==> src/rtl/grid_pkg.sv <==
// grid_pkg
// Shared definitions for the paper-grid removal engine.
//   state_e      : scheduler states IDLE / LOAD / SWEEP / DONE
//   ACCESS_LIMIT : a paper cell with fewer set neighbours than this is removable
//   cnt_width    : width of a removal count for a w x d grid
//   iter_width   : width of a sweep counter that must reach m
//   addr_width   : width of a row address for d rows
package grid_pkg;

  typedef enum logic [1:0] {
    IDLE  = 2'd0,
    LOAD  = 2'd1,
    SWEEP = 2'd2,
    DONE  = 2'd3
  } state_e;

  localparam logic [3:0] ACCESS_LIMIT = 4'd4;

  function automatic int cnt_width(input int w, input int d);
    return $clog2(w * d + 1);
  endfunction

  function automatic int iter_width(input int m);
    return (m < 1) ? 1 : $clog2(m + 1);
  endfunction

  // A single-row grid still needs a one-bit address port.
  function automatic int addr_width(input int d);
    return (d < 2) ? 1 : $clog2(d);
  endfunction

endpackage

==> src/rtl/remove_accessible.sv <==
// remove_accessible
// Combinational single removal sweep over a WIDTH x DEPTH grid.
// Every set cell with fewer than ACCESS_LIMIT set cells among its eight
// neighbours is cleared; all decisions use the incoming grid.
// Ports:
//   mat_in      : grid before the sweep, row r bit c = column c
//   mat_out     : grid after the sweep
//   removed     : number of cells cleared by this sweep
//   any_removed : at least one cell was cleared
module remove_accessible
  import grid_pkg::*;
#(
  parameter int WIDTH = 16,
  parameter int DEPTH = 16,
  localparam int CNT_W = cnt_width(WIDTH, DEPTH)
) (
  input  logic [WIDTH-1:0] mat_in  [DEPTH],
  output logic [WIDTH-1:0] mat_out [DEPTH],
  output logic [CNT_W-1:0] removed,
  output logic             any_removed
);

  // Grid framed by a ring of zeros so that edge cells see out-of-grid
  // neighbours as empty without any special-case logic.
  logic [WIDTH+1:0]       pad [DEPTH+2];
  logic [WIDTH*DEPTH-1:0] kill_flat;

  assign pad[0]       = '0;
  assign pad[DEPTH+1] = '0;

  for (genvar r = 0; r < DEPTH; r++) begin : g_row
    logic [WIDTH-1:0] kill_row;

    assign pad[r+1] = {1'b0, mat_in[r], 1'b0};

    // Cell (r,c) sits at pad (r+1,c+1); its neighbourhood spans pad rows
    // r..r+2 and pad bits c..c+2.
    for (genvar c = 0; c < WIDTH; c++) begin : g_col
      logic [3:0] nb;
      assign nb = 4'(pad[r][c])   + 4'(pad[r][c+1])   + 4'(pad[r][c+2])
                + 4'(pad[r+1][c])                     + 4'(pad[r+1][c+2])
                + 4'(pad[r+2][c]) + 4'(pad[r+2][c+1]) + 4'(pad[r+2][c+2]);
      assign kill_row[c] = mat_in[r][c] & (nb < ACCESS_LIMIT);
    end

    assign mat_out[r]                   = mat_in[r] & ~kill_row;
    assign kill_flat[r*WIDTH +: WIDTH]  = kill_row;
  end

  assign removed     = CNT_W'($countones(kill_flat));
  assign any_removed = |kill_flat;

endmodule

==> src/rtl/sweep_scheduler.sv <==
// sweep_scheduler
// Loads a WIDTH x DEPTH paper grid row by row, then applies one removal
// sweep per clock until a sweep removes nothing or MAX_ITER sweeps ran.
// Ports:
//   clk, rst      : clock (rising edge), asynchronous active-high reset
//   start         : begin a job; honoured only in IDLE or DONE
//   load_ready    : high in LOAD; row accepted on load_valid & load_ready
//   load_valid    : load_row carries the next row (row 0 first)
//   load_row      : grid row, bit j = column j, 1 = paper
//   busy          : high in LOAD or SWEEP
//   done          : high throughout DONE
//   timeout       : with done, job was stopped by the sweep limit
//   total_removed : rolls removed over all sweeps of the job
//   iter_count    : sweeps executed, including the final empty sweep
//   rd_addr       : row select for grid readout
//   rd_row        : combinational read of grid row rd_addr
module sweep_scheduler
  import grid_pkg::*;
#(
  parameter int WIDTH    = 16,
  parameter int DEPTH    = 16,
  parameter int MAX_ITER = 256,
  localparam int CNT_W  = cnt_width(WIDTH, DEPTH),
  localparam int ITER_W = iter_width(MAX_ITER),
  localparam int ADDR_W = addr_width(DEPTH)
) (
  input  logic              clk,
  input  logic              rst,
  input  logic              start,
  output logic              load_ready,
  input  logic              load_valid,
  input  logic [WIDTH-1:0]  load_row,
  output logic              busy,
  output logic              done,
  output logic              timeout,
  output logic [CNT_W-1:0]  total_removed,
  output logic [ITER_W-1:0] iter_count,
  input  logic [ADDR_W-1:0] rd_addr,
  output logic [WIDTH-1:0]  rd_row
);

  state_e state_q, state_d;

  logic [WIDTH-1:0]  grid_q    [DEPTH];
  logic [WIDTH-1:0]  sweep_row [DEPTH];
  logic [CNT_W-1:0]  total_q;
  logic [CNT_W-1:0]  removed;
  logic [ITER_W-1:0] iter_q;
  logic [ADDR_W-1:0] ptr_q;
  logic              timeout_q;
  logic              any_removed;
  logic              last_row;
  logic              iter_limit;

  remove_accessible #(
    .WIDTH (WIDTH),
    .DEPTH (DEPTH)
  ) u_sweep (
    .mat_in      (grid_q),
    .mat_out     (sweep_row),
    .removed     (removed),
    .any_removed (any_removed)
  );

  assign last_row   = (state_q == LOAD) && load_valid && (ptr_q == ADDR_W'(DEPTH - 1));
  // True when the sweep executing now is the last one allowed.
  assign iter_limit = (({1'b0, iter_q} + 1'b1) == (ITER_W + 1)'(MAX_ITER));

  // State register
  always_ff @(posedge clk or posedge rst) begin
    if (rst) state_q <= IDLE;
    else     state_q <= state_d;
  end

  // Next-state logic
  always_comb begin
    state_d = state_q;
    case (state_q)
      IDLE:    if (start) state_d = LOAD;
      LOAD:    if (last_row) state_d = SWEEP;
      SWEEP:   if (!any_removed || iter_limit) state_d = DONE;
      DONE:    if (start) state_d = LOAD;
      default: state_d = IDLE;
    endcase
  end

  // Moore outputs
  always_comb begin
    load_ready = (state_q == LOAD);
    busy       = (state_q == LOAD) || (state_q == SWEEP);
    done       = (state_q == DONE);
  end

  // Grid, pointer and result registers. The grid is not cleared when a
  // job starts because LOAD overwrites every row before the first sweep.
  always_ff @(posedge clk or posedge rst) begin
    if (rst) begin
      for (int r = 0; r < DEPTH; r++) grid_q[r] <= '0;
      ptr_q     <= '0;
      total_q   <= '0;
      iter_q    <= '0;
      timeout_q <= 1'b0;
    end else begin
      case (state_q)
        IDLE, DONE: begin
          if (start) begin
            ptr_q     <= '0;
            total_q   <= '0;
            iter_q    <= '0;
            timeout_q <= 1'b0;
          end
        end
        LOAD: begin
          if (load_valid) begin
            grid_q[ptr_q] <= load_row;
            ptr_q         <= last_row ? '0 : ptr_q + 1'b1;
          end
        end
        SWEEP: begin
          for (int r = 0; r < DEPTH; r++) grid_q[r] <= sweep_row[r];
          total_q <= total_q + removed;
          iter_q  <= iter_q + 1'b1;
          if (!any_removed)    timeout_q <= 1'b0;
          else if (iter_limit) timeout_q <= 1'b1;
        end
        default: ;
      endcase
    end
  end

  assign timeout       = timeout_q;
  assign total_removed = total_q;
  assign iter_count    = iter_q;
  assign rd_row        = grid_q[rd_addr];

endmodule

==> config.mk <==
export PLATFORM = asap7
export DESIGN_NAME = sweep_scheduler
export DESIGN_NICKNAME = d
export VERILOG_FILES = /design/src/rtl/grid_pkg.sv /design/src/rtl/remove_accessible.sv /design/src/rtl/sweep_scheduler.sv
export SDC_FILE = /design/constraint.sdc
export NUM_CORES = 2
export LEC_CHECK = 0
export ABC_AREA = 1
export BUFFER_PORTS_ARGS = -buffer_cell BUFx2_ASAP7_75t_R
export CAP_MARGIN = 0
export CELL_PAD_IN_SITES_DETAIL_PLACEMENT = 0
export CELL_PAD_IN_SITES_GLOBAL_PLACEMENT = 1
export CORE_MARGIN = 1
export CORE_UTILIZATION = 47
export CORNER = BC
export DETAILED_ROUTE_END_ITERATION = 10
export PLACE_DENSITY = 0.83
export SYNTH_ARGS = -nofsm -noshare
export SYNTH_HDL_FRONTEND = slang
export SYNTH_HIERARCHICAL = 1
export SYNTH_MINIMUM_KEEP_SIZE = 0
export SYNTH_SLANG_ARGS = --single-unit
==> constraint.sdc <==
# times in ps, capacitances in fF
create_clock -name clk -period 1060 [get_ports clk]
set_clock_uncertainty 5 [all_clocks]
set_input_delay 106 -clock clk [delete_from_list [all_inputs] [get_ports clk]]
set_output_delay 106 -clock clk [all_outputs]
set_load 5 [all_outputs]
# Yosys cells after proc, flatten, opt, wreduce, memory -nomap -nowiden
# Cells that the tools add are included.
dict set report totals {
  input_bits 24
  ff_bits 281
  output_inout_bits 38
  elab_cells 2468
}
dict set report op_classes {
  bitwise 290
  n_lt_le_gt_ge 259
  addsub 1848
  eq_ne 10
  n_reduce_logical 17
  muxes 23
}
# operator count
set op_table {}
lappend op_table {{adder 4 x 1 -> 4 bit} 1347}
lappend op_table {{adder 9 bit} 128}
lappend op_table {{< comparator 4 x 3 -> 1 bit (second input constant)} 256}
lappend op_table {{adder 1 x 1 -> 2 bit} 369}
lappend op_table {{one-hot mux 256 bit (2 select lines)} 1}
lappend op_table {{bitwise AND 1 bit} 256}
lappend op_table {{bitwise AND 16 bit} 16}
lappend op_table {{bitwise mux 256 bit} 1}
lappend op_table {{two-way mux 256 bit} 1}
lappend op_table {{inverter 16 bit} 16}
lappend op_table {{OR reduction 256 bit} 1}
lappend op_table {{binary-select mux 16 bit (select 4 bit)} 1}
lappend op_table {{demux 16 bit (select 4 bit)} 1}
lappend op_table {{two-way mux 16 bit} 3}
lappend op_table {{one-hot mux 9 bit (2 select lines)} 2}
lappend op_table {{two-way mux 4 bit} 3}
lappend op_table {{adder 9 x 1 -> 10 bit (second input constant)} 1}
lappend op_table {{equality test 10 x 9 -> 1 bit (second input constant)} 1}
lappend op_table {{greater-or-equal comparator 5 bit (second input constant)} 2}
lappend op_table {{inverter 4 -> 5 bit} 2}
lappend op_table {{adder 9 x 1 -> 9 bit (second input constant)} 1}
lappend op_table {{two-way mux 9 bit} 1}
lappend op_table {{AND reduction 3 bit} 3}
lappend op_table {{one-hot mux 4 bit (2 select lines)} 1}
lappend op_table {{20 further kinds} 33}

# Logic depth before layout (Yosys ltp)
dict set report depth {
  word_depth 19
  mapped_depth 48
  depth_no_buf 47
}

# Hierarchy
# The synthesis kept the hierarchy.
# module area_each_um2 seq_area_each_um2 instances cells_each
set by_module_without_submodules {}
lappend by_module_without_submodules {remove_accessible 478.049 0.000 1 4506}
lappend by_module_without_submodules {sweep_scheduler 251.563 106.521 1 1839}

# Worst setup path after synthesis
# No wires, ideal clock.
dict set report synth_path {
  kind {register -> register}
  from {reg grid_q[221] (netlist name)}
  to {reg total_q[7] (netlist: total_removed[7])}
  arrival_time_ps 1170.9
  path_stages_with_launch 46
  path_slack_ps -130.9
  path_buffers 0
  period_less_slack_ps 1190.9
  setup_ps 15.1
  required_time_ps 1039.9
  cell_sequence {DFFASRHQNx1 > INVx1 > INVx1 > FAx1 > INVx1 > FAx1 > FAx1 > INVx1 > NAND2x1 > AOI21x1 > NOR2x1 > INVx1 > FAx1 > FAx1 > FAx1 > FAx1 > INVx1 > AND2x2 > (+10 left out) > INVx1 > FAx1 > INVx1 > FAx1 > INVx1 > FAx1 > INVx1 > FAx1 > AOI21x1 > INVx1 > AO22x1 > FAx1 > XOR2x2 > NOR2x1 > AOI21x1 > OAI21x1 > AND2x2 > OAI21x1}
}
dict set report synth_via {
  elab_chain_cells 19
  word_cells_on_any_way 74
  cone_classes {56 x add/sub; 8 x order compare; 1 x mux; 9 x bitwise}
}
# item line
set synth_lines {}
lappend synth_lines {{start: declaration} sweep_scheduler.sv:44} ;# logic [WIDTH-1:0] grid_q [DEPTH];
lappend synth_lines {{start signal: indexed assignment} sweep_scheduler.sv:115} ;# grid_q[ptr_q] <= load_row;
lappend synth_lines {{adder 1 x 1 -> 2 bit} remove_accessible.sv:40} ;# assign nb = 4'(pad[r][c]) + 4'(pad[r][c+1]) + 4'(pad[r][c+2])
lappend synth_lines {{adder 4 x 1 -> 4 bit} remove_accessible.sv:40}
lappend synth_lines {{adder 4 x 1 -> 4 bit (2 in a row)} remove_accessible.sv:41} ;# + 4'(pad[r+1][c]) + 4'(pad[r+1][c+2])
lappend synth_lines {{adder 4 x 1 -> 4 bit (3 in a row)} remove_accessible.sv:42} ;# + 4'(pad[r+2][c]) + 4'(pad[r+2][c+1]) + 4'(pad[r+2][c+2]);
lappend synth_lines {{< comparator 4 x 3 -> 1 bit} remove_accessible.sv:43} ;# assign kill_row[c] = mat_in[r][c] & (nb < ACCESS_LIMIT);
lappend synth_lines {{bitwise AND 1 bit} remove_accessible.sv:43}
lappend synth_lines {{adder 1 x 1 -> 2 bit (not written as such)} remove_accessible.sv:50} ;# assign removed = CNT_W'($countones(kill_flat));
lappend synth_lines {{adder 9 bit (not written as such) (4 in a row)} remove_accessible.sv:50}
lappend synth_lines {{adder 9 bit (not written as such) (*) (3 in a row)} remove_accessible.sv:50}
lappend synth_lines {{net removed[6]} sweep_scheduler.sv:47} ;# logic [CNT_W-1:0] removed;
lappend synth_lines {{adder 9 bit (*)} sweep_scheduler.sv:121} ;# total_q <= total_q + removed;
lappend synth_lines {{one-hot mux 9 bit (2 select lines) (*)} sweep_scheduler.sv:104} ;# case (state_q)
lappend synth_lines {{end signal: assignment} sweep_scheduler.sv:121}
lappend synth_lines {{end: declaration} sweep_scheduler.sv:46} ;# logic [CNT_W-1:0] total_q;
# The timed path passes the listed nets; every way through them passes the cells marked *.
# A chain may end at the register's enable or synchronous reset.

# Final worst setup path
dict set report layout_path {
  from {reg grid_q[236] (netlist name)}
  to {reg total_q[8] (netlist: total_removed[8])}
}
# Same word-level chain as after synthesis.

==> impl_metrics.json <==
{
  "synthFlopType": "DFFASRHQNx1",
  "final_area_um2": 806,
  "first_global_vias": 52700,
  "ant_nets": 0,
  "maxCapViolCount": 0,
  "synth_most_common_cell": "INVx1",
  "m2Wirelength_um": 6480,
  "path_clk_slew_ps": 16,
  "violations": "negative setup slack",
  "grt_max_degree": 90,
  "wl_m4_um": 3710,
  "final-instance-count-excl-fill": 7519,
  "ys_seq_elements": 281,
  "via_per_inst": 7.79,
  "yosys.area.top_type": "FAx1",
  "via_count": 58500,
  "synthCells": 6345,
  "place.port_buffers": 61,
  "ys_async_sr_fraction_pct": 100,
  "holdPathEnd": "total_removed[1]",
  "place_hpwl_um": 18000,
  "die_area_um2": 1710,
  "cts_htree_levels": 1,
  "path_delay_family": "adder cells",
  "status": "complete, but fails checks",
  "numClockSinks": 281,
  "io_pins": 62,
  "crit_type": "flip-flop to flip-flop",
  "gr-usage-all-layers_pct": 15.4,
  "hold_viol": 0,
  "endpoint_kind": "flip-flop",
  "min_path_type": "flip-flop to flip-flop",
  "ys_seq_area_share_pct": 14.6,
  "hold_slack_ps": 32.7,
  "synth_top_cells_by_count": "INVx1, FAx1, NOR2x1",
  "crit_arrival_ps": 1193,
  "start_util_pct": 47.3,
  "worst_pin_slew_ps": 249,
  "synth.area.top_cells": "FAx1, DFFASRHQNx1, INVx1",
  "diodes": 0,
  "period_share_pct": 107,
  "final_util_pct": 52.3,
  "grt_overflow": 0,
  "cts_tree": "built",
  "rrSetupSlack_ps": -78,
  "area_delta_synth_final_pct": 10.5,
  "nets": 7983,
  "crit_top_cell": "FAx1",
  "reg2reg_depth": 48,
  "globalplace.congestion": 0.670,
  "slowest_delay_ps": 55,
  "critPathRequiredTime_ps": 1114,
  "cp_slowest_cell": "FAx1",
  "slew_headroom_pct": 22.2,
  "min_from": "total_removed[1]",
  "path_max_fanout": 3,
  "cts_buffer_depth": 3,
  "m3_length_um": 11100,
  "crit_buf_inv": 17,
  "die_w_um": 41.4,
  "cts_root_buf": "BUFx8",
  "core_area_um2": 1540,
  "synth_top_area_share_pct": 22.8,
  "die_h_um": 41.4,
  "whs_path_depth": 1,
  "r2r_end": "total_removed[8]",
  "grt_first_pass_wirelength_um": 32100,
  "std_cell_rows": 145,
  "synth_cell_types": 38,
  "cts_made_buffers": 20,
  "place_area_um2": 794,
  "finalCriticalPeriod_ps": 1138,
  "first_pass_iters": 5,
  "drt-total-wl_um": 21900,
  "post-route-drc-count": 0,
  "reg2reg_from": "grid_q[236]",
  "netlist_area_um2": 730,
  "layout_setup_ws_ps": -78.4,
  "grt_setup_unrepaired": "yes",
  "nFillCells": 8100,
  "slew_violations": 0,
  "clk_latency_ps": 77,
  "yosys_warnings": 33,
  "drive_above_1_share_pct": 19.9,
  "max_freq_ghz": 0.878,
  "drt_iter0_drc": 1221,
  "setup_viol": 6,
  "routedWlPerCell_um": 2.92,
  "cp-start-kind": "flip-flop",
  "postSynthAreaPerCell_um2": 0.115,
  "hold_buffers": 0,
  "dp_cells": 7447
}
[how the worst max path moves through the flow]
stage,cells past startpoint,end,slack [ps],from
global route,48,total_removed[8],-116,grid_q[236]
finish,48,total_removed[8],-78,grid_q[236]
global placement,47,total_removed[7],-79,grid_q[236]
floorplan,45,total_removed[7],-90,grid_q[221]
detailed placement,46,total_removed[7],-93,grid_q[236]
CTS,47,total_removed[7],-66,grid_q[236]
[kinds of logic after synthesis]
| kind of cell | share of synthesized area (%) |
|---|---|
| AO/OA/AOI/OAI | 25.8 |
| XOR/XNOR | 4.44 |
| adder cells (fa/ha/maj) | 23.3 |
| buffers and inverters | 11.9 |
| flip-flops | 14.6 |
| other | 0.0120 |
| AND/OR/NAND/NOR | 20.0 |
[cell usage in the layout, fill, tap and decap left out, drive strengths merged, types with 4 or more instances in the layout]
master     netlist  final
OR2             20     20
NOR2           660    660
NAND2          570    570
NOR3            42     42
OAI21          557    557
AO21           357    357
MAJ             26     26
DFFASRHQN      281    281
OAI22           19     19
AOI221          13     13
AO221          102    102
XNOR2           46     46
OA21            86     86
TIEHI            1    281
FA             816    816
AOI22          137    137
TIELO            1      4
INV           1572   1577
AND2           237    237
BUF            211    733
AO32            20     20
AND3            59     59
NAND3            8      8
AOI211           8      8
AOI21          333    333
XOR2           156    156
[through the flow]
| step | TNS, ps | worst slack (ps) |
|---|---|---|
| floorplan | -336 | -90.5 |
| global placement | -291 | -79.3 |
| detailed placement | -361 | -93.1 |
| CTS | -262 | -65.9 |
| global route | -580 | -116 |
| finish | -344 | -78.4 |
[cell type report]
cell class                      instances  area (µm²)  share of cell area (%)
Clock buffer                           29        7.25                   0.899
Clock inverter                          6       0.744                  0.0922
Inverter                             1572        70.2                    8.70
Multi-Input combinational cell       4279         537                    66.6
Sequential cell                       281         107                    13.2
Tap cell                              363        10.6                    1.31
Tie cell                              285        12.5                    1.55
Timing Repair Buffer                  704        61.6                    7.64
[metal layers]
metal / track usage [%] / share of wire (%) / up-vias
M1: - / - / 19200
M2: 34.1 / 30 / 33900
M3: 32.4 / 51 / 5139
M4: 5.58 / 17 / 351
M5: 2.87 / 2.9 / 20
M6: 0 / 0.064 / 2
M7: 0 / 0 / -
[state kept, by name, summed over array words and instances (netlist names)]
register       flops
grid_q           256
ptr_q              4
timeout            1
total_removed      9
state_q            2
iter_count         9
[what timing repair did]
item / in CTS / in global routing
gates resized for setup: 10 / 4
setup buffers: 31 / 9
endpoints found under the setup margin: 6 / 8
pin swaps: 25 / 21
Power is left out: the tool's default activity adds up to more than one toggle a clock period on the data nets, which glitch-free logic cannot reach.
